The PDK used here is IHP SG13G2 with a modified .lib file: the timing, capacitance and power values were changed, while the .lef, .gds and wire RC files are unchanged. All results below are for the modified .lib, and differ from what the original PDK gives.

## config.mk

```make
export PLATFORM = ihp-sg13g2
export DESIGN_NAME = uart_tx_piso
export DESIGN_NICKNAME = d
export VERILOG_FILES = /design/src/rtl/uart_tx_piso.sv
export SDC_FILE = /design/constraint.sdc
export NUM_CORES = 1
export LEC_CHECK = 0
export BUFFER_PORTS_ARGS = -buffer_cell sg13g2_buf_2
export CAP_MARGIN = 20
export CORE_UTILIZATION = 45
export DETAILED_ROUTE_END_ITERATION = 8
export LIB_FILES = /design/modified/sg13g2_stdcell_typ_1p20V_25C.lib
export PLACE_DENSITY_LB_ADDON = 0.25
export RECOVER_POWER = 25
export REMOVE_ABC_BUFFERS = 1
export SLEW_MARGIN = 20
export SYNTH_ARGS = -nofsm -noshare
export SYNTH_HDL_FRONTEND = slang
export SYNTH_SLANG_ARGS = --single-unit
```

## constraint.sdc

```tcl
create_clock -name clock -period 1.15 [get_ports clock]
set_input_delay 0.115 -clock clock [delete_from_list [all_inputs] [get_ports clock]]
set_output_delay 0.115 -clock clock [all_outputs]
set_load 0.02 [all_outputs]
```

## src/rtl/uart_tx_piso.sv

```systemverilog
// Parallel-in, serial-out UART transmitter: start bit, DATA_BITS data bits (LSB first),
// optional parity bit and one or two stop bits, paced by an external baud_tick strobe.
module uart_tx_piso #(
  parameter int DATA_BITS  = 8,
  parameter int PARITY_EN  = 1,
  parameter int PARITY_TYP = 0,
  parameter int STOP_BITS  = 1
) (
  input  logic                 clock,
  input  logic                 reset_n,
  input  logic                 baud_tick,
  input  logic                 send,
  input  logic [DATA_BITS-1:0] data_in,
  output logic                 data_tx,
  output logic                 active_flag,
  output logic                 done_flag
);

  typedef enum logic [2:0] {
    IDLE   = 3'd0,
    PEND   = 3'd1,
    START  = 3'd2,
    DATA   = 3'd3,
    PARITY = 3'd4,
    STOP   = 3'd5
  } state_t;

  localparam logic       PAR_ON    = (PARITY_EN != 0);
  localparam logic       PAR_ODD   = (PARITY_TYP != 0);
  localparam logic [3:0] LAST_BIT  = 4'(DATA_BITS - 1);
  // Stop-counter value during the final stop bit (0 for one stop bit, 1 for two).
  localparam logic       STOP_LAST = (STOP_BITS == 2);

  state_t               state_reg, state_next;
  logic [DATA_BITS-1:0] shift_reg, shift_next;
  logic [3:0]           bit_cnt_reg, bit_cnt_next;
  logic                 stop_cnt_reg, stop_cnt_next;
  logic                 parity_reg, parity_next;
  logic                 data_tx_reg, data_tx_next;
  logic                 active_reg, active_next;
  logic                 done_reg, done_next;

  logic [DATA_BITS:0]   par_chain;
  logic                 par_calc;
  logic                 final_stop;

  // Parity folded over the incoming word; seeded with 1 for odd parity.
  assign par_chain[0] = PAR_ODD;
  generate
    for (genvar gi = 0; gi < DATA_BITS; gi++) begin : g_parity
      assign par_chain[gi+1] = par_chain[gi] ^ data_in[gi];
    end
  endgenerate
  assign par_calc   = par_chain[DATA_BITS];
  assign final_stop = (stop_cnt_reg == STOP_LAST);

  // State register
  always_ff @(posedge clock) begin
    if (!reset_n) begin
      state_reg <= IDLE;
    end else begin
      state_reg <= state_next;
    end
  end

  // Next-state logic
  always_comb begin
    state_next = state_reg;
    unique case (state_reg)
      IDLE:   if (send) state_next = PEND;
      PEND:   if (baud_tick) state_next = START;
      START:  if (baud_tick) state_next = DATA;
      DATA: begin
        if (baud_tick && (bit_cnt_reg >= LAST_BIT)) begin
          state_next = PAR_ON ? PARITY : STOP;
        end
      end
      PARITY: if (baud_tick) state_next = STOP;
      STOP:   if (baud_tick && final_stop) state_next = IDLE;
      default: state_next = IDLE;
    endcase
  end

  // Output / datapath next-value logic
  always_comb begin
    shift_next    = shift_reg;
    bit_cnt_next  = bit_cnt_reg;
    stop_cnt_next = stop_cnt_reg;
    parity_next   = parity_reg;
    data_tx_next  = data_tx_reg;
    active_next   = active_reg;
    done_next     = 1'b0;
    unique case (state_reg)
      IDLE: begin
        data_tx_next = 1'b1;
        if (send) begin
          shift_next    = data_in;
          parity_next   = par_calc;
          bit_cnt_next  = '0;
          stop_cnt_next = 1'b0;
          active_next   = 1'b1;
        end
      end
      PEND: begin
        if (baud_tick) data_tx_next = 1'b0;
      end
      START: begin
        if (baud_tick) begin
          data_tx_next = shift_reg[0];
          bit_cnt_next = '0;
        end
      end
      DATA: begin
        if (baud_tick) begin
          if (bit_cnt_reg < LAST_BIT) begin
            // Bit 1 of the current word becomes bit 0 after this shift.
            shift_next   = {1'b0, shift_reg[DATA_BITS-1:1]};
            data_tx_next = shift_reg[1];
            bit_cnt_next = bit_cnt_reg + 4'd1;
          end else if (PAR_ON) begin
            data_tx_next = parity_reg;
          end else begin
            data_tx_next  = 1'b1;
            stop_cnt_next = 1'b0;
          end
        end
      end
      PARITY: begin
        if (baud_tick) begin
          data_tx_next  = 1'b1;
          stop_cnt_next = 1'b0;
        end
      end
      STOP: begin
        if (baud_tick) begin
          data_tx_next = 1'b1;
          if (!final_stop) begin
            stop_cnt_next = 1'b1;
          end else begin
            done_next   = 1'b1;
            active_next = 1'b0;
          end
        end
      end
      default: begin
        data_tx_next = 1'b1;
        active_next  = 1'b0;
      end
    endcase
  end

  // Datapath registers
  always_ff @(posedge clock) begin
    if (!reset_n) begin
      shift_reg    <= '0;
      bit_cnt_reg  <= '0;
      stop_cnt_reg <= 1'b0;
      parity_reg   <= 1'b0;
      data_tx_reg  <= 1'b1;
      active_reg   <= 1'b0;
      done_reg     <= 1'b0;
    end else begin
      shift_reg    <= shift_next;
      bit_cnt_reg  <= bit_cnt_next;
      stop_cnt_reg <= stop_cnt_next;
      parity_reg   <= parity_next;
      data_tx_reg  <= data_tx_next;
      active_reg   <= active_next;
      done_reg     <= done_next;
    end
  end

  assign data_tx     = data_tx_reg;
  assign active_flag = active_reg;
  assign done_flag   = done_reg;

endmodule

```

## ihp-sg13g2_excerpts/config.mk

```make
# Excerpt of ihp-sg13g2/config.mk
# A value set with ?= is a default, which the design's own settings replace.
export DONT_USE_CELLS += \
sg13g2_lgcp_1 \
sg13g2_sighold \
sg13g2_slgcp_1 \
sg13g2_dfrbp_2
export IO_PLACER_V ?= Metal2
export IO_PLACER_H ?= Metal3
export MIN_ROUTING_LAYER    ?= Metal2
export MAX_ROUTING_LAYER    ?= Metal5
```

## ihp-sg13g2_excerpts/tech.lef

```lef
# Excerpt of ihp-sg13g2/lef/sg13g2_tech.lef
LAYER Metal1
  TYPE ROUTING ;
  DIRECTION HORIZONTAL ;
  PITCH 0.42 ;
  WIDTH 0.16 ;
END Metal1
LAYER Metal2
  TYPE ROUTING ;
  DIRECTION VERTICAL ;
  PITCH 0.48 ;
  WIDTH 0.20 ;
END Metal2
LAYER Metal3
  TYPE ROUTING ;
  DIRECTION HORIZONTAL ;
  PITCH 0.42 ;
  WIDTH 0.20 ;
END Metal3
LAYER Metal4
  TYPE ROUTING ;
  DIRECTION VERTICAL ;
  PITCH 0.48 ;
  WIDTH 0.20 ;
END Metal4
LAYER Metal5
  TYPE ROUTING ;
  DIRECTION HORIZONTAL ;
  PITCH 0.42 ;
  WIDTH 0.20 ;
END Metal5
# Excerpt of ihp-sg13g2/lef/sg13g2_stdcell.lef
SITE CoreSite
  CLASS CORE ;
  SIZE 0.48 BY 3.78 ;
END CoreSite
```

## ihp-sg13g2_excerpts/setRC.tcl

```tcl
# Excerpt of ihp-sg13g2/setRC.tcl
# kohm/um and pF/um, for estimates until the routed wires are extracted.
set_layer_rc -layer Metal2 -resistance 2.53519E-03 -capacitance 1.69121E-04
set_layer_rc -layer Metal3 -resistance 1.54329E-03 -capacitance 1.82832E-04
set_layer_rc -layer Metal4 -resistance 6.31424E-04 -capacitance 1.66454E-04
set_layer_rc -layer Metal5 -resistance 6.84051E-04 -capacitance 8.57431E-05
set_wire_rc -signal -resistance 2.07259E-03 -capacitance 1.73072E-04
set_wire_rc -clock -resistance 2.48603E-03 -capacitance 1.44812E-04
```

## ihp-sg13g2_excerpts/modified/cells.lib

```liberty
/* modified .lib: these are not the original PDK's values */
/* An excerpt, not the whole library; the values are the modified ones that the flow read. It holds,
   for a selection of cell families, the type with the most instances after synthesis (run 1). It
   also covers part of the worst setup path after layout (run 1). Some of that path's arcs have
   their delay table, with only the index points near the path's slews and loads. Where several
   tables fit an arc's edges, the slowest sets its delay; tables that set no delay on this path are
   left out. Further tables are examples, with their first few index points only. Everything else is
   left out. */
/* /design/modified/sg13g2_stdcell_typ_1p20V_25C.lib (modified) */
library (sg13g2_stdcell_typ_1p20V_25C) {
  delay_model : table_lookup;
  capacitive_load_unit (1,pf);
  leakage_power_unit : "1pW";
  time_unit : "1ns";
  voltage_unit : "1V";
  nom_voltage : 1.2;
  power_lut_template (POWER_7x7ds1) {
    variable_1 : input_transition_time;
    variable_2 : total_output_net_capacitance;
  }
  lu_table_template (TIMING_DELAY_7x7ds1) {
    variable_1 : input_net_transition;
    variable_2 : total_output_net_capacitance;
  }
  power_lut_template (passive_POWER_7x1ds1) {
    variable_1 : input_transition_time;
  }
  cell (sg13g2_a21o_1) {
    area : 12.7008;
    pin (X) {
      direction : "output";
      function : "((A1*A2)+B1)";
      max_capacitance : 0.3;
      timing () {
        related_pin : "A2";
        timing_sense : positive_unate;
        timing_type : combinational;
        when : "!B1";
        cell_fall (TIMING_DELAY_7x7ds1) {
          index_1 ("0.0186, 0.0966");
          index_2 ("0.001, 0.0234, 0.039");
          values ( \
            "0.0734037, 0.120474, 0.146885", \
            "0.0962169, 0.143768, 0.170134" \
          );
        }
      }
    }
    pin (A1) {
      direction : "input";
      capacitance : 0.00225559;
      rise_capacitance : 0.00224928;
      fall_capacitance : 0.00226191;
    }
    pin (A2) {
      direction : "input";
      capacitance : 0.00233009;
      rise_capacitance : 0.00236665;
      fall_capacitance : 0.00229352;
    }
    pin (B1) {
      direction : "input";
      capacitance : 0.00218425;
      rise_capacitance : 0.00223765;
      fall_capacitance : 0.00213087;
    }
  }
  cell (sg13g2_a21oi_1) {
    area : 9.072;
    cell_leakage_power : 62.9624;
    pin (Y) {
      direction : "output";
      function : "!((A1*A2)+B1)";
      max_capacitance : 0.3;
    }
    pin (A1) {
      direction : "input";
      capacitance : 0.00250155;
      rise_capacitance : 0.00247831;
      fall_capacitance : 0.00252479;
    }
    pin (A2) {
      direction : "input";
      capacitance : 0.00253108;
      rise_capacitance : 0.00256953;
      fall_capacitance : 0.00249262;
    }
    pin (B1) {
      direction : "input";
      capacitance : 0.00238898;
      rise_capacitance : 0.0024475;
      fall_capacitance : 0.00233047;
    }
  }
  cell (sg13g2_and2_1) {
    area : 9.072;
    cell_leakage_power : 133.482;
    pin (X) {
      direction : "output";
      function : "(A*B)";
      max_capacitance : 0.3;
    }
    pin (A) {
      direction : "input";
      capacitance : 0.00266969;
      rise_capacitance : 0.00267159;
      fall_capacitance : 0.00266778;
    }
    pin (B) {
      direction : "input";
      capacitance : 0.00266293;
      rise_capacitance : 0.00271897;
      fall_capacitance : 0.00260688;
    }
  }
  cell (sg13g2_and2_2) {
    area : 10.8864;
    pin (X) {
      direction : "output";
      function : "(A*B)";
      max_capacitance : 0.6;
      timing () {
        related_pin : "A";
        timing_sense : positive_unate;
        timing_type : combinational;
        cell_rise (TIMING_DELAY_7x7ds1) {
          index_1 ("0.0186, 0.0966, 0.174");
          index_2 ("0.001, 0.0468");
          values ( \
            "0.0673062, 0.131124", \
            "0.0971224, 0.16163", \
            "0.118463, 0.184532" \
          );
        }
      }
    }
    pin (A) {
      direction : "input";
      capacitance : 0.00266557;
      rise_capacitance : 0.00266977;
      fall_capacitance : 0.00266136;
    }
    pin (B) {
      direction : "input";
      capacitance : 0.00268088;
      rise_capacitance : 0.00274198;
      fall_capacitance : 0.00261978;
    }
  }
  cell (sg13g2_buf_1) {
    area : 7.2576;
    cell_leakage_power : 65.087;
    pin (X) {
      direction : "output";
      function : "A";
      max_capacitance : 0.3;
      timing () {
        related_pin : "A";
        timing_sense : positive_unate;
        timing_type : combinational;
        cell_fall (TIMING_DELAY_7x7ds1) {
          index_1 ("0.0186, 0.0966, 0.174");
          index_2 ("0.001, 0.0234, 0.039");
          values ( \
            "0.0469015, 0.096023, 0.127069", \
            "0.0760784, 0.126501, 0.157606", \
            "0.0938247, 0.145483, 0.176685" \
          );
        }
      }
    }
    pin (A) {
      direction : "input";
      capacitance : 0.00183335;
      rise_capacitance : 0.00185711;
      fall_capacitance : 0.00180958;
    }
  }
  cell (sg13g2_dfrbpq_1) {
    area : 48.9888;
    cell_leakage_power : 306.31;
    pin (Q) {
      direction : "output";
      function : "IQ";
      max_capacitance : 0.3;
      timing () {
        related_pin : "CLK";
        timing_sense : non_unate;
        timing_type : rising_edge;
        cell_rise (TIMING_DELAY_7x7ds1) {
          index_1 ("0.0186, 0.0966");
          index_2 ("0.0234, 0.039");
          values ( \
            "0.228203, 0.272818", \
            "0.267493, 0.312228" \
          );
        }
      }
    }
    pin (CLK) {
      direction : "input";
      capacitance : 0.00304665;
      rise_capacitance : 0.00326629;
      fall_capacitance : 0.0027904;
      internal_power () {
        rise_power (passive_POWER_7x1ds1) {
          index_1 ("0.0186, 0.0966");
          values ( \
            "0.0101631, 0.00980766" \
          );
        }
      }
    }
    pin (D) {
      direction : "input";
      capacitance : 0.00156158;
      rise_capacitance : 0.00155048;
      fall_capacitance : 0.00157269;
    }
    pin (RESET_B) {
      direction : "input";
      capacitance : 0.00559533;
      rise_capacitance : 0.00560625;
      fall_capacitance : 0.00558622;
    }
    ff (IQ,IQN) {
      clear : "RESET_B'";
      clocked_on : "CLK";
      next_state : "D";
    }
  }
  cell (sg13g2_inv_1) {
    area : 5.4432;
    cell_leakage_power : 40.322;
    pin (Y) {
      direction : "output";
      function : "!(A)";
      max_capacitance : 0.3;
      timing () {
        related_pin : "A";
        timing_sense : negative_unate;
        timing_type : combinational;
        cell_rise (TIMING_DELAY_7x7ds1) {
          index_1 ("0.0186, 0.0966");
          index_2 ("0.001, 0.0234, 0.039");
          values ( \
            "0.0199478, 0.08235, 0.124293", \
            "0.0386384, 0.123558, 0.167172" \
          );
        }
      }
    }
    pin (A) {
      direction : "input";
      capacitance : 0.00335492;
      rise_capacitance : 0.00341546;
      fall_capacitance : 0.00329438;
    }
  }
  cell (sg13g2_mux2_1) {
    area : 18.144;
    cell_leakage_power : 187.218;
    pin (X) {
      direction : "output";
      function : "(!S*A0)+(S*A1)";
      max_capacitance : 0.3;
      timing () {
        related_pin : "A0";
        timing_sense : positive_unate;
        timing_type : combinational;
        cell_rise (TIMING_DELAY_7x7ds1) {
          index_1 ("0.0186, 0.0966, 0.174");
          index_2 ("0.001, 0.0234");
          values ( \
            "0.0832059, 0.157582", \
            "0.120608, 0.195335", \
            "0.14606, 0.221728" \
          );
        }
      }
      internal_power () {
        related_pin : "S";
        rise_power (POWER_7x7ds1) {
          index_1 ("0.0186, 0.0966");
          index_2 ("0.001, 0.0234, 0.039");
          values ( \
            "0.0133429, 0.0139023, 0.0139428", \
            "0.0132086, 0.0137397, 0.0138255" \
          );
        }
      }
    }
    pin (A0) {
      direction : "input";
      capacitance : 0.00258591;
      rise_capacitance : 0.0026254;
      fall_capacitance : 0.00254641;
    }
    pin (A1) {
      direction : "input";
      capacitance : 0.00268269;
      rise_capacitance : 0.00272202;
      fall_capacitance : 0.00264336;
    }
    pin (S) {
      direction : "input";
      capacitance : 0.00469679;
      rise_capacitance : 0.00473983;
      fall_capacitance : 0.00465375;
    }
  }
  cell (sg13g2_nand2_1) {
    area : 7.2576;
    cell_leakage_power : 81.2456;
    pin (Y) {
      direction : "output";
      function : "!(A*B)";
      max_capacitance : 0.3;
    }
    pin (A) {
      direction : "input";
      capacitance : 0.00265506;
      rise_capacitance : 0.00269343;
      fall_capacitance : 0.00261668;
    }
    pin (B) {
      direction : "input";
      capacitance : 0.00273987;
      rise_capacitance : 0.00284835;
      fall_capacitance : 0.00263138;
    }
  }
  cell (sg13g2_nand4_1) {
    area : 10.8864;
    pin (Y) {
      direction : "output";
      function : "!(A*B*C*D)";
      max_capacitance : 0.3;
      timing () {
        related_pin : "C";
        timing_sense : negative_unate;
        timing_type : combinational;
        cell_fall (TIMING_DELAY_7x7ds1) {
          index_1 ("0.0186, 0.0966, 0.174");
          index_2 ("0.001, 0.0234");
          values ( \
            "0.0578085, 0.187693", \
            "0.0765332, 0.209584", \
            "0.089617, 0.228614" \
          );
        }
      }
    }
    pin (A) {
      direction : "input";
      capacitance : 0.00264135;
      rise_capacitance : 0.00267027;
      fall_capacitance : 0.00261241;
    }
    pin (B) {
      direction : "input";
      capacitance : 0.00276951;
      rise_capacitance : 0.00285842;
      fall_capacitance : 0.00268059;
    }
    pin (C) {
      direction : "input";
      capacitance : 0.00278674;
      rise_capacitance : 0.00288735;
      fall_capacitance : 0.00268614;
    }
    pin (D) {
      direction : "input";
      capacitance : 0.00275939;
      rise_capacitance : 0.00287157;
      fall_capacitance : 0.00264723;
    }
  }
  cell (sg13g2_nor2_1) {
    area : 7.2576;
    cell_leakage_power : 59.7049;
    pin (Y) {
      direction : "output";
      function : "!(A+B)";
      max_capacitance : 0.3;
      timing () {
        related_pin : "A";
        timing_sense : negative_unate;
        timing_type : combinational;
        cell_rise (TIMING_DELAY_7x7ds1) {
          index_1 ("0.0186, 0.0966, 0.174");
          index_2 ("0.001, 0.0234, 0.039");
          values ( \
            "0.0335583, 0.138334, 0.210157", \
            "0.0524885, 0.163232, 0.235297", \
            "0.0627744, 0.184957, 0.257941" \
          );
        }
      }
    }
    pin (A) {
      direction : "input";
      capacitance : 0.003588;
      rise_capacitance : 0.00355437;
      fall_capacitance : 0.00362163;
    }
    pin (B) {
      direction : "input";
      capacitance : 0.00344449;
      rise_capacitance : 0.00353147;
      fall_capacitance : 0.0033575;
    }
  }
  cell (sg13g2_o21ai_1) {
    area : 9.072;
    cell_leakage_power : 135.505;
    pin (Y) {
      direction : "output";
      function : "!((A1+A2)*B1)";
      max_capacitance : 0.3;
      timing () {
        related_pin : "A1";
        timing_sense : negative_unate;
        timing_type : combinational;
        cell_rise (TIMING_DELAY_7x7ds1) {
          index_1 ("0.0186, 0.0966, 0.174");
          index_2 ("0.001, 0.0234, 0.039");
          values ( \
            "0.0815466, 0.272825, 0.4038", \
            "0.116325, 0.312359, 0.44368", \
            "0.138938, 0.346193, 0.477995" \
          );
        }
      }
      internal_power () {
        related_pin : "B1";
        rise_power (POWER_7x7ds1) {
          index_1 ("0.0186, 0.0966, 0.174");
          index_2 ("0.001, 0.0234");
          values ( \
            "0.00170888, 0.00222709", \
            "0.00155412, 0.00198893", \
            "0.00170374, 0.00184296" \
          );
        }
      }
    }
    pin (A1) {
      direction : "input";
      capacitance : 0.0034727;
      rise_capacitance : 0.00356811;
      fall_capacitance : 0.00337729;
    }
    pin (A2) {
      direction : "input";
      capacitance : 0.00344082;
      rise_capacitance : 0.00363337;
      fall_capacitance : 0.00324827;
    }
    pin (B1) {
      direction : "input";
      capacitance : 0.00330592;
      rise_capacitance : 0.00339861;
      fall_capacitance : 0.00321323;
    }
  }
  cell (sg13g2_or3_1) {
    area : 12.7008;
    cell_leakage_power : 68.2769;
    pin (X) {
      direction : "output";
      function : "(A+B+C)";
      max_capacitance : 0.3;
      timing () {
        related_pin : "A";
        timing_sense : positive_unate;
        timing_type : combinational;
        cell_rise (TIMING_DELAY_7x7ds1) {
          index_1 ("0.0186, 0.0966, 0.174");
          index_2 ("0.001, 0.0234");
          values ( \
            "0.0497084, 0.101792", \
            "0.0811903, 0.133577", \
            "0.102594, 0.155822" \
          );
        }
      }
    }
    pin (A) {
      direction : "input";
      capacitance : 0.00207538;
      rise_capacitance : 0.00208385;
      fall_capacitance : 0.00206693;
    }
    pin (B) {
      direction : "input";
      capacitance : 0.0020221;
      rise_capacitance : 0.0020515;
      fall_capacitance : 0.0019927;
    }
    pin (C) {
      direction : "input";
      capacitance : 0.00192246;
      rise_capacitance : 0.00199951;
      fall_capacitance : 0.00184542;
    }
  }
  cell (sg13g2_tiehi) {
    area : 7.2576;
    cell_leakage_power : 45.2916;
    pin (L_HI) {
      direction : "output";
      function : "1";
    }
  }
  cell (sg13g2_xnor2_1) {
    area : 14.5152;
    cell_leakage_power : 159.709;
    pin (Y) {
      direction : "output";
      function : "!(A^B)";
      max_capacitance : 0.3;
      timing () {
        related_pin : "A";
        timing_sense : non_unate;
        timing_type : combinational;
        cell_rise (TIMING_DELAY_7x7ds1) {
          index_1 ("0.0186, 0.0966");
          index_2 ("0.001, 0.0234, 0.039");
          values ( \
            "0.0402531, 0.137947, 0.204497", \
            "0.060634, 0.161751, 0.22857" \
          );
        }
      }
    }
    pin (A) {
      direction : "input";
      capacitance : 0.00657749;
      rise_capacitance : 0.00661633;
      fall_capacitance : 0.00653866;
    }
    pin (B) {
      direction : "input";
      capacitance : 0.00595332;
      rise_capacitance : 0.00597824;
      fall_capacitance : 0.0059284;
    }
  }
}
```

# results with the modified .lib
Word-level counts from Yosys, hierarchy flattened
Index checks and enable logic that the tools add are counted.

word-level totals
  register bits after elaboration = 20
  output and inout bits = 3

cells by class
  magnitude comparators = 2
  mux-type cells = 31
  reduce and logical (&&, ||, !) cells = 16
  eq/ne operators = 16
  $add $sub $neg = 1
  bitwise gates (word level) = 9

operator list
  operator                                                           number
  two-way mux 8 bit                                                  3
  inequality test 2 bit, second input constant                       10
  two-way mux 3 bit                                                  6
  one-hot mux 3 bit (6 select lines)                                 1
  two-way mux 4 bit                                                  4
  one-hot mux 8 bit (2 select lines)                                 1
  AND reduction 4 bit                                                4
  two-way mux 1 bit                                                  12
  one-hot mux 4 bit (3 select lines)                                 1
  bitwise XOR 1 bit                                                  7
  equality test 3 x 2 -> 1 bit, second input constant                2
  equality test 3 bit, second input constant                         2
  one-hot mux 1 bit (3 select lines)                                 2
  AND reduction 6 bit                                                1
  nonzero test 3 bit                                                 2
  AND reduction 5 bit                                                1
  adder 4 x 1 -> 4 bit, second input constant                        1
  greater-or-equal comparator 4 x 3 -> 1 bit, second input constant  1
  less-than comparator 4 x 3 -> 1 bit, second input constant         1
  one-hot mux 1 bit (4 select lines)                                 1
  OR reduction 4 bit                                                 1
  equality test 3 x 1 -> 1 bit, second input constant                1
  logical NOT 3 bit                                                  1
  AND reduction 3 bit                                                1
  other kinds (6)                                                    8

Longest topological paths before layout
Gate-level depths: netlist (run 1).

  depth after elaboration = 7
  depth in mapped cells = 8

Least setup slack after synthesis (run 1)
OpenSTA, ideal clock, no wires.

  kind = flip-flop to flip-flop
  start = reg state_reg[0]
  end = reg shift_reg[0]
  path buffers = 3
  path slack = 0.273 ns
  data arrival time = 0.743 ns
  required time = 1.015 ns
  setup time = 0.135 ns
  cell stages (with the launch flop) = 8
  cells stage by stage = dfrbpq_1 -> buf_16 -> and2_2 -> nand4_1 -> a21o_1 -> buf_8 -> buf_16 -> o21ai_1

between the ends
  longest elaborated chain between the ends = 3

ends and longest elaborated chain
  item                                                                                 RTL line  RTL
  from (decl)                                                                          34        state_t state_reg, state_next;
  from (signal assigned)                                                               62        state_reg <= state_next;
  equality test 3 x 2 -> 1 bit / logical NOT 3 bit (equally long branches)             93        unique case (state_reg)
  inequality test 2 bit (no source line) / nonzero test 2 bit (equally long branches)  --
  AND reduction 4 bit (no source line)                                                 --
  to (signal assigned)                                                                 163       shift_reg <= shift_next;
  to (decl)                                                                            35        logic [DATA_BITS-1:0] shift_reg, shift_next;

Several ways; a longest one is shown, not always the timed one.
A chain may end at the register's enable or synchronous reset.

Final worst setup path (run 1)
  start = reg state_reg[0]
  end = reg shift_reg[5]

Same word-level chain as after synthesis.

Cells and area after synthesis (run 1), for the excerpt's cell types
cells by type
  cell type         number  area (µm²)
  dfrbpq_1          19      930.8
  o21ai_1           13      117.9
  nand2_1           12      87.1
  a21oi_1           11      99.8
  mux2_1            8       145.2
  xnor2_1           7       101.6
  nor2_1            6       43.5
  inv_1             5       27.2
  and2_1            3       27.2
  buf_1             3       21.8
  a21o_1            1       12.7
  or3_1             1       12.7
  and2_2            1       10.9
  nand4_1           1       10.9
  tiehi             1       7.3
  other types (14)  35      440.8
  all cells         127     2097.4

Slew, load and delay along the final worst setup path (run 1)
With extracted wires. A load is pins plus wire; the timer also models wire resistance, so a delay can differ from the table's value at that load.

start of the path
  kind = flip-flop to flip-flop
  clock arrival at the launching flip-flop = 0.1656 ns

arcs
  cell type  arc       edges         wire delay to the input (ns)  input transition (ns)  load (pF)  arc delay (ns)
  dfrbpq_1   CLK -> Q  rise -> rise  0.0000                        0.0561                 0.0340     0.2773
  and2_2     A -> X    rise -> rise  0.0004                        0.1475                 0.0255     0.1460
  nand4_1    C -> Y    rise -> fall  0.0002                        0.0575                 0.0028     0.0776
  a21o_1     A2 -> X   fall -> fall  0.0000                        0.0581                 0.0324     0.1471
  buf_1      A -> X    fall -> fall  0.0005                        0.0815                 0.0310     0.1356
  o21ai_1    A1 -> Y   fall -> rise  0.0002                        0.0906                 0.0031     0.1320

end of the path
  data arrival time = 1.0826 ns
  required time = 1.1751 ns
  path slack = 0.0925 ns

# results with the modified .lib
==> results of run 1 <==
## worst min-delay path, stage by stage
cell and delay, ns:
buf_2 0.06, nand2_1 0.03, o21ai_1 0.06
## worst max path at each step
| stage | start | end | slack [ns] | depth (start not counted) |
|---|---|---|---|---|
| after floorplan | state_reg[1] | shift_reg[6] | 0.26 | 5 |
| after global placement | state_reg[0] | shift_reg[5] | 0.17 | 5 |
| after detailed placement | state_reg[0] | shift_reg[5] | 0.13 | 5 |
| after CTS | state_reg[0] | shift_reg[5] | 0.10 | 5 |
| after global routing | state_reg[0] | shift_reg[5] | 0.02 | 5 |
| final | state_reg[0] | shift_reg[5] | 0.09 | 5 |
## cell families after synthesis
logic type,after synthesis,share of synthesized area [%]
DFF,19,44.4
xor gates and xnor gates,7,4.84
buffers and inverters,13,9.26
muxes,8,6.92
and+or+nand+nor,51,21.5
other,1,0.346
AOI/OAI and AO/OA,28,12.7
## routing by layer
metal   track usage [%]  vias to the layer above  wire, um
Metal3             7.13                       19      1460
Metal4           0.0459                        4        88
Metal5                0                        -        25
Metal2             11.8                      401      1720
Metal1                -                      503         -
## power by group
group | internal, mW | switching, mW
clock network | 0.146 | 0.147
logic | 0.0962 | 0.0930
registers | 0.861 | 0.0180
total | 1.10 | 0.258
## final cells by class
class | instances | share of cell area, %
Multi-Input combinational cell | 94 | 42.2
Clock buffer | 6 | 2.62
Tie cell | 19 | 6.03
Sequential cell | 19 | 40.7
Timing Repair Buffer | 19 | 6.90
Inverter | 6 | 1.51
## cell usage in the layout, fill, tap and decap left out, types with 3 or more instances in the layout
cell type	n
o21ai_1	13
xnor2_1	7
nand3_1	11
dfrbpq_1	19
inv_1	5
a21oi_1	11
buf_2	16
nand2b_1	4
nor3_1	5
buf_1	8
nor2_1	6
nand2_1	12
tiehi	19
mux2_1	8
and2_1	3
==> impl_results.md, run 1 <==
- Main flop type after synthesis: dfrbpq_1
- Synth area leader: dfrbpq_1
- Cells along the critical path: and2_2 -> nand4_1 -> a21o_1 -> buf_1 -> o21ai_1
- Unrepaired setup endpoints after global routing: false
- Via count: 927
- Crit path DAT: 1.08 ns
- Routed Antenna Nets: 0
- Worst R2R End: shift_reg[5]
- CTS tree: built
- Final hold violation count: 0
- Synth top area cells: dfrbpq_1 44%, mux2_1 6.9%, o21ai_1 5.6%, xnor2_1 4.8%, a21oi_1 4.8%
- Final instance area: 2290 sq um
- DP Cell Count: 157
- Clock root buffer: buf_2
- Max-Cap Viols: 0
- Initial DRC count: 60
- Register Area: a little over 900 sq um
- FF+latch count, synth: 19
- Cells after Synth: 127
- Min Tclk post-route: 1.06 ns
- Multi-input gate area: 965 sq um
- All-Layer GR Usage: between 4 and 5%
- # rows: 17
- Most frequent cells after synthesis: 19 x dfrbpq_1, 13 x o21ai_1, 12 x nand2_1
- Latest clock arrival within the worst-skew pair: 0.17 ns
- Critical Path RT: 1.18 ns
- Worst Path Buf+Inv: 1
- Hold path depth: 3
- PostCTS Resize Cnt: 0
- IO Pins: 15
- Die X: 103 um
- Slew @ Worst Pin: approximately 0.15 ns
- Crit Path Category: reg -> reg
- Fillers: 269
- Delay-heaviest family, CP: flip-flops
- Initial Util: 48.2%
- GP Congestion: 0.486
- Clock slew at reported path FFs: 0.06 ns
- Worst R2R Start: state_reg[0]
- Worst IR Drop VDD: 0.00359 V
- Share of layout cells above drive strength 1: 12.9%
- Net count, final: 176
- Synth top area share: 44.4%
- Synth Area per Inst: 16.5 sq um
- CP startpoint kind: register
- Pleak: 103 nW
- PnR worst setup slack: 0.0925 ns
- Die Span Y: just over 100 um
- Status: complete, no violations
- Post-DR wirelength/cell: 20.2 um
- Share of the yosys chip area belonging to registers: 44.4%
- Total grt overflow: 0
- Die ar.: 10700 sq um
- Iteration count of the initial detailed-routing pass: 4
- Antenna diodes: 0
- Fmax: 946 MHz
- First-pass GRT wire length: roughly 5400 um
- Largest net degree at the start of global routing: 9
- Hold WS: 0.130 ns
- Drt drc: 0
- Port Buffers: 14
- Post CTS Setup Buffer Count: 0
- Hold EP: shift_reg[7]
- DP HPWL: 2610 um
- Via/cell ratio: 5.69
- Cts hold-fix bufs: 0
- Clk buf depth: 2
- Worst Skew: 0.00619 ns
- Area grow syn2layout: 9.00%
- Slowest cell on the critical path: dfrbpq_1
- Slew HR: a little over nine tenths
- Number of global-route vias before repair: 900
- Final wirelength: 3290 um
- Mapped Area: 2100 sq um
- Largest register FFs: 8
- Most common cell in the netlist: dfrbpq_1
- Final setup violation count: 0
- Min-delay src: data_in[7]
- Power Density: 595 nW/um^2
- Dpl cell area: 2230 sq um
- Worst R2R Path Depth: 5
- Clock sinks: 19
- Dpl ws: between 0.1 and 0.15 ns
- Crit-path max FO: 8
- Fin. max-slew vios: 0
- Yosys warns: 1
- Worst hold path type: in -> reg
- Layout Cells excl Fill: 163
- Power, Total: 1.36 mW
- Setup TNS: 0 ns
- Largest stage delay on the critical path: between 0.2 and 0.3 ns
- Initial antenna violation count: 0
- Worst R2R Setup Slack: 0.09 ns
- Final Util: 52.6%
- CP Capture Type: register
- Number of distinct library cells after synthesis: 29
- Max-fanout violation count: 0
- Tcrit/Tclk final: 92.0%
- H-tree depth: 2
- CTS Buf Count: 5
- Tap cells: 0
- Core area: approximately 4300 sq um
Power figures use the tool's default switching activity.
==> run 2: changes to the inputs <==
PLACE_DENSITY = 0.74   (was unset)
PLACE_DENSITY_LB_ADDON = unset   (was 0.25)
# results with the modified .lib
==> impl_results.md, run 2 (same netlist as run 1, synthesis figures left out) <==
- Fmax: 966 MHz (+2.1%)
- PostCTS Resize Cnt: 0 (unchanged)
- Commonest cells after routing, fill and taps aside: 19 x dfrbpq_1, 19 x tiehi, 17 x buf_2
- Total grt overflow: 0 (unchanged)
- Worst Skew: 0.00544 ns (-0.000749 ns)
- Fillers: 263 (-2.2%)
- Final instance area: 2290 sq um (about the same)
- Share of layout cells above drive strength 1: 13.5% (+0.61 points)
- Antenna diodes: 0 (unchanged)
- H-tree depth: 2 (unchanged)
- Unrepaired setup endpoints after global routing: false
- Final setup violation count: 0 (unchanged)
- Pleak: 103 nW (about the same)
- Clock sinks: 19 (unchanged)
- Crit-path max FO: 8 (unchanged)
- Worst hold path type: in -> reg
- Initial Util: 48.2% (unchanged)
- Delay-heaviest family, CP: flip-flops
- Max-fanout violation count: 0 (unchanged)
- Cts hold-fix bufs: 0 (unchanged)
- Power Density: 596 nW/um^2 (+0.20%)
- Initial antenna violation count: 0 (unchanged)
- Via/cell ratio: 5.83 (+2.5%)
- Post CTS Setup Buffer Count: 0 (unchanged)
- Clk buf depth: 2 (unchanged)
- Fin. max-slew vios: 0 (unchanged)
- Final hold violation count: 0 (unchanged)
- Die X: 103 um (unchanged)
- Slew HR: 93.6% (-0.57 points)
- Via count: 950 (+2.5%)
- Die ar.: 10700 sq um (unchanged)
- Tap cells: 0 (unchanged)
- Port Buffers: 14 (unchanged)
- Net count, final: 176 (unchanged)
- Status: complete, no violations
- Initial DRC count: 67 (+12%)
- Worst IR Drop VDD: 0.00645 V (+79%)
- Dpl cell area: 2230 sq um (about the same)
- Critical Path RT: 1.18 ns (about the same)
- CTS Buf Count: 5 (unchanged)
- # rows: 17 (unchanged)
- DP HPWL: 2670 um (+2.3%)
- Worst Path Buf+Inv: 1 (unchanged)
- Drt drc: 0 (unchanged)
- Latest clock arrival within the worst-skew pair: 0.17 ns (about the same)
- IO Pins: 15 (unchanged)
- Clock slew at reported path FFs: 0.05 ns (about the same)
- Iteration count of the initial detailed-routing pass: 4 (unchanged)
- Routed Antenna Nets: 0 (unchanged)
- Slowest cell on the critical path: dfrbpq_1
- Post-DR wirelength/cell: 20.6 um (+2.1%)
- CTS tree: built
- Final wirelength: 3360 um (+2.1%)
- Slew @ Worst Pin: 0.162 ns (+0.0142 ns)
- Min Tclk post-route: 1.04 ns (-0.0222 ns)
- Max-Cap Viols: 0 (unchanged)
- All-Layer GR Usage: 4.78% (+0.19 points)
- Largest stage delay on the critical path: 0.28 ns (about the same)
- Core area: 4350 sq um (unchanged)
- Clock root buffer: buf_2
- Tcrit/Tclk final: 90.0% (-1.9 points)
- Final Util: 52.6% (about the same)
- Crit path DAT: 1.07 ns (about the same)
- Crit Path Category: reg -> reg
- Number of global-route vias before repair: 906 (+0.67%)
- CP Capture Type: register
- Largest net degree at the start of global routing: 9 (unchanged)
- Largest register FFs: 8 (unchanged)
- Die Span Y: 103 um (unchanged)
- First-pass GRT wire length: 5530 um (+2.8%)
- Setup TNS: 0 ns (unchanged)
- Area grow syn2layout: 9.08% (about the same)
- GP Congestion: 0.490 (+0.82%)
- CP startpoint kind: register
- Cells along the critical path: and2_2 -> nand4_1 -> a21o_1 -> buf_2 -> o21ai_1
run 2: cell count changes in the layout (fill, tap and decap cells not counted):
cell | previous run | this run
buf_1 | 8 | 7
buf_2 | 16 | 17
run 2: area by class of cell:
| class | count | area, sq um | share of cell area [%] |
|---|---|---|---|
| Multi-Input combinational cell | 94 | 965 | 42.2 |
| Clock buffer | 6 | 59.9 | 2.62 |
| Tie cell | 19 | 138 | 6.03 |
| Inverter | 6 | 34.5 | 1.51 |
| Sequential cell | 19 | 931 | 40.7 |
| Timing Repair Buffer | 19 | 160 | 6.98 |
run 2: stage by stage:
step	hold WS (ns)	power (mW)	instances	worst slack (ns)
5_1_grt	0.117	1.43	163	0.0360
3_5_place_dp	0.277	1.08	157	0.150
2_1_floorplan	0.200	1.02	138	0.263
4_1_cts	0.116	1.37	163	0.122
3_3_place_gp	0.275	1.08	157	0.211
6_report	0.121	1.36	163	0.115
run 2: layer usage:
layer	vias to the layer above	share of wire [%]	routed length [um]	global-route usage, %
Metal1	502	-	-	-
Metal2	407	50	1690	11.8
Metal4	2	5.6	187	0.551
Metal5	-	0.15	5	0
Metal3	39	44	1480	7.44
run 2: report_power, final:
group	internal (mW)	switching, mW
registers	0.861	0.0181
clock network	0.146	0.147
logic	0.0973	0.0953
total	1.10	0.260
run 2: worst reg2reg max path, delay by kind of cell, from the launching register on:
kind	cells	stage delay, ns
flops	1	0.28
compound gates	2	0.27
simple gates	2	0.24
buf+inv	1	0.12
run 2: final timing paths:
path                      from            to  slack (ns)  depth (start not counted)
setup reg to reg  state_reg[0]  shift_reg[5]        0.11                          5
hold reg to reg   state_reg[1]  state_reg[1]        0.30                          1
setup / recovery  state_reg[0]  shift_reg[5]        0.11                          5
hold / removal      data_in[7]  shift_reg[7]        0.12                          3
==> run 3: changes to the inputs <==
clock period = 1 ns   (was 1.15 ns; I/O delays follow)
# results with the modified .lib
==> impl_results.md, run 3 (same netlist as run 1, synthesis figures left out) <==
- Status: complete, no violations
- DP HPWL: 2570 um (-3.7%)
- Clock root buffer: buf_2
- Crit path DAT: 0.96 ns (-0.11 ns)
- Unrepaired setup endpoints after global routing: false
- CTS Buf Count: 5 (unchanged)
- Latest clock arrival within the worst-skew pair: 0.17 ns (about the same)
- Tcrit/Tclk final: 93.3% (+3.3 points)
- Number of global-route vias before repair: 919 (+1.4%)
- Pleak: 103 nW (-0.89%)
- Antenna diodes: 0 (unchanged)
- Power Density: 680 nW/um^2 (+14%)
- Commonest cells after routing, fill and taps aside: 19 x dfrbpq_1, 19 x tiehi, 18 x buf_2
- Share of layout cells above drive strength 1: 13.8% (+0.28 points)
- Slew HR: 94.7% (+1.1 points)
- PnR worst setup slack: 0.0668 ns (-0.0479 ns)
- Worst R2R Path Depth: 5 (unchanged)
- Min-delay src: data_in[7]
- Crit-path max FO: 8 (unchanged)
- Clock sinks: 19 (unchanged)
- CP Launch Point: state_reg[1]
- Final hold violation count: 0 (unchanged)
- Via/cell ratio: 5.52 (-5.3%)
- Clk buf depth: 2 (unchanged)
- Worst R2R Start: state_reg[1]
- All-Layer GR Usage: 4.80% (+0.020 points)
- Slew @ Worst Pin: 0.134 ns (-0.0281 ns)
- Tap cells: 0 (unchanged)
- Crit Path Category: reg -> reg
- Die X: 103 um (unchanged)
- Total grt overflow: 0 (unchanged)
- Worst hold path type: in -> reg
- Largest net degree at the start of global routing: 9 (unchanged)
- Dpl ws: 0.0707 ns (-0.0789 ns)
- Port Buffers: 14 (unchanged)
- CP startpoint kind: register
- Routed Antenna Nets: 0 (unchanged)
- Largest register FFs: 8 (unchanged)
- Worst R2R End: shift_reg[2]
- Worst IR Drop VDD: 0.00304 V (-53%)
- Setup TNS: 0 ns (unchanged)
- Min Tclk post-route: 0.933 ns (-0.102 ns)
- Iteration count of the initial detailed-routing pass: 4 (unchanged)
- Initial antenna violation count: 0 (unchanged)
- Fin. max-slew vios: 0 (unchanged)
- # rows: 17 (unchanged)
- Critical Path RT: 1.03 ns (-0.15 ns)
- Area grow syn2layout: 10.6%
- CP Capture Type: register
- Hold path depth: 3 (unchanged)
- Fmax: 1070 MHz (+11%)
- Die Span Y: 103 um (unchanged)
- Initial Util: 48.2% (unchanged)
- Drt drc: 0 (unchanged)
- H-tree depth: 2 (unchanged)
- Hold EP: shift_reg[7]
- Core area: 4350 sq um (unchanged)
- Clock slew at reported path FFs: 0.06 ns (about the same)
- GP Congestion: 0.491 (+0.22%)
- Die ar.: 10700 sq um (unchanged)
- First-pass GRT wire length: 5510 um (-0.38%)
- IO Pins: 15 (unchanged)
- Initial DRC count: 56 (-16%)
- Final setup violation count: 0 (unchanged)
- Worst Skew: 0.00582 ns (+0.000378 ns)
- Worst R2R Setup Slack: 0.07 ns (-0.05 ns)
- Final wirelength: 3310 um (-1.4%)
- Via count: 922 (-2.9%)
- Max-Cap Viols: 0 (unchanged)
- Max-fanout violation count: 0 (unchanged)
- Post-DR wirelength/cell: 19.8 um (-3.8%)
- CTS tree: built
- Net count, final: 180 (+2.3%)
-- run 3: cell count changes in the layout (fill, tap and decap cells not counted) --
cell,previous run,this run
buf_2,17,18
buf_1,7,10
-- run 3: report_power, final --
| group | internal (mW) | switching (mW) | total (mW) |
|---|---|---|---|
| clock network | 0.168 | 0.172 | 0.340 |
| registers | 0.989 | 0.0165 | 1.01 |
| logic | 0.118 | 0.113 | 0.232 |
| total | 1.28 | 0.301 | 1.58 |
-- run 3: cell type report --
type,instances,area [sq um]
Inverter,6,34.5
Tie cell,19,138
Fill cell,262,2030
Timing Repair Buffer,23,191
Multi-Input combinational cell,94,965
Clock buffer,6,59.9
Sequential cell,19,931
-- run 3: layer usage --
metal,vias up,routed length [um],track usage [%]
Metal1,512,-,-
Metal2,394,1660,12.2
Metal3,16,1510,7.57
Metal4,0,143,0.0459
Metal5,-,0,0
-- run 3: repair_timing --
action / CTS / global route
resized for setup: 0 / 0
setup buffers: 0 / 1
setup endpoints to repair: 0 / 2
hold buffers: 0 / 0
-- run 3: how the worst max path moves through the flow --
stage,to,slack (ns),cells past startpoint
final,shift_reg[2],0.07,5
after global routing,shift_reg[2],0.004,5
after CTS,shift_reg[2],0.04,5
after detailed placement,shift_reg[2],0.07,5
after global placement,shift_reg[4],0.12,5
after floorplan,shift_reg[6],0.11,5
-- run 3: through the flow --
| stage | power (mW) | cells | util, % | hold WS, ns | instance area (sq um) |
|---|---|---|---|---|---|
| 6_report | 1.58 | 167 | 53.3 | 0.111 | 2320 |
| 3_3_place_gp | 1.25 | 160 | 51.9 | 0.264 | 2260 |
| 5_1_grt | 1.65 | 167 | 53.3 | 0.100 | 2320 |
| 2_1_floorplan | 1.17 | 138 | - | 0.185 | 2070 |
| 3_5_place_dp | 1.25 | 160 | 51.9 | 0.275 | 2260 |
| 4_1_cts | 1.59 | 166 | 53.3 | 0.108 | 2320 |
-- run 3: worst max-delay path, stage by stage (launching register included) --
cell and delay [ns]:
dfrbpq_1 0.22, nor2b_2 0.13, nand2_2 0.12, mux2_1 0.18, nand2_1 0.04, o21ai_1 0.10
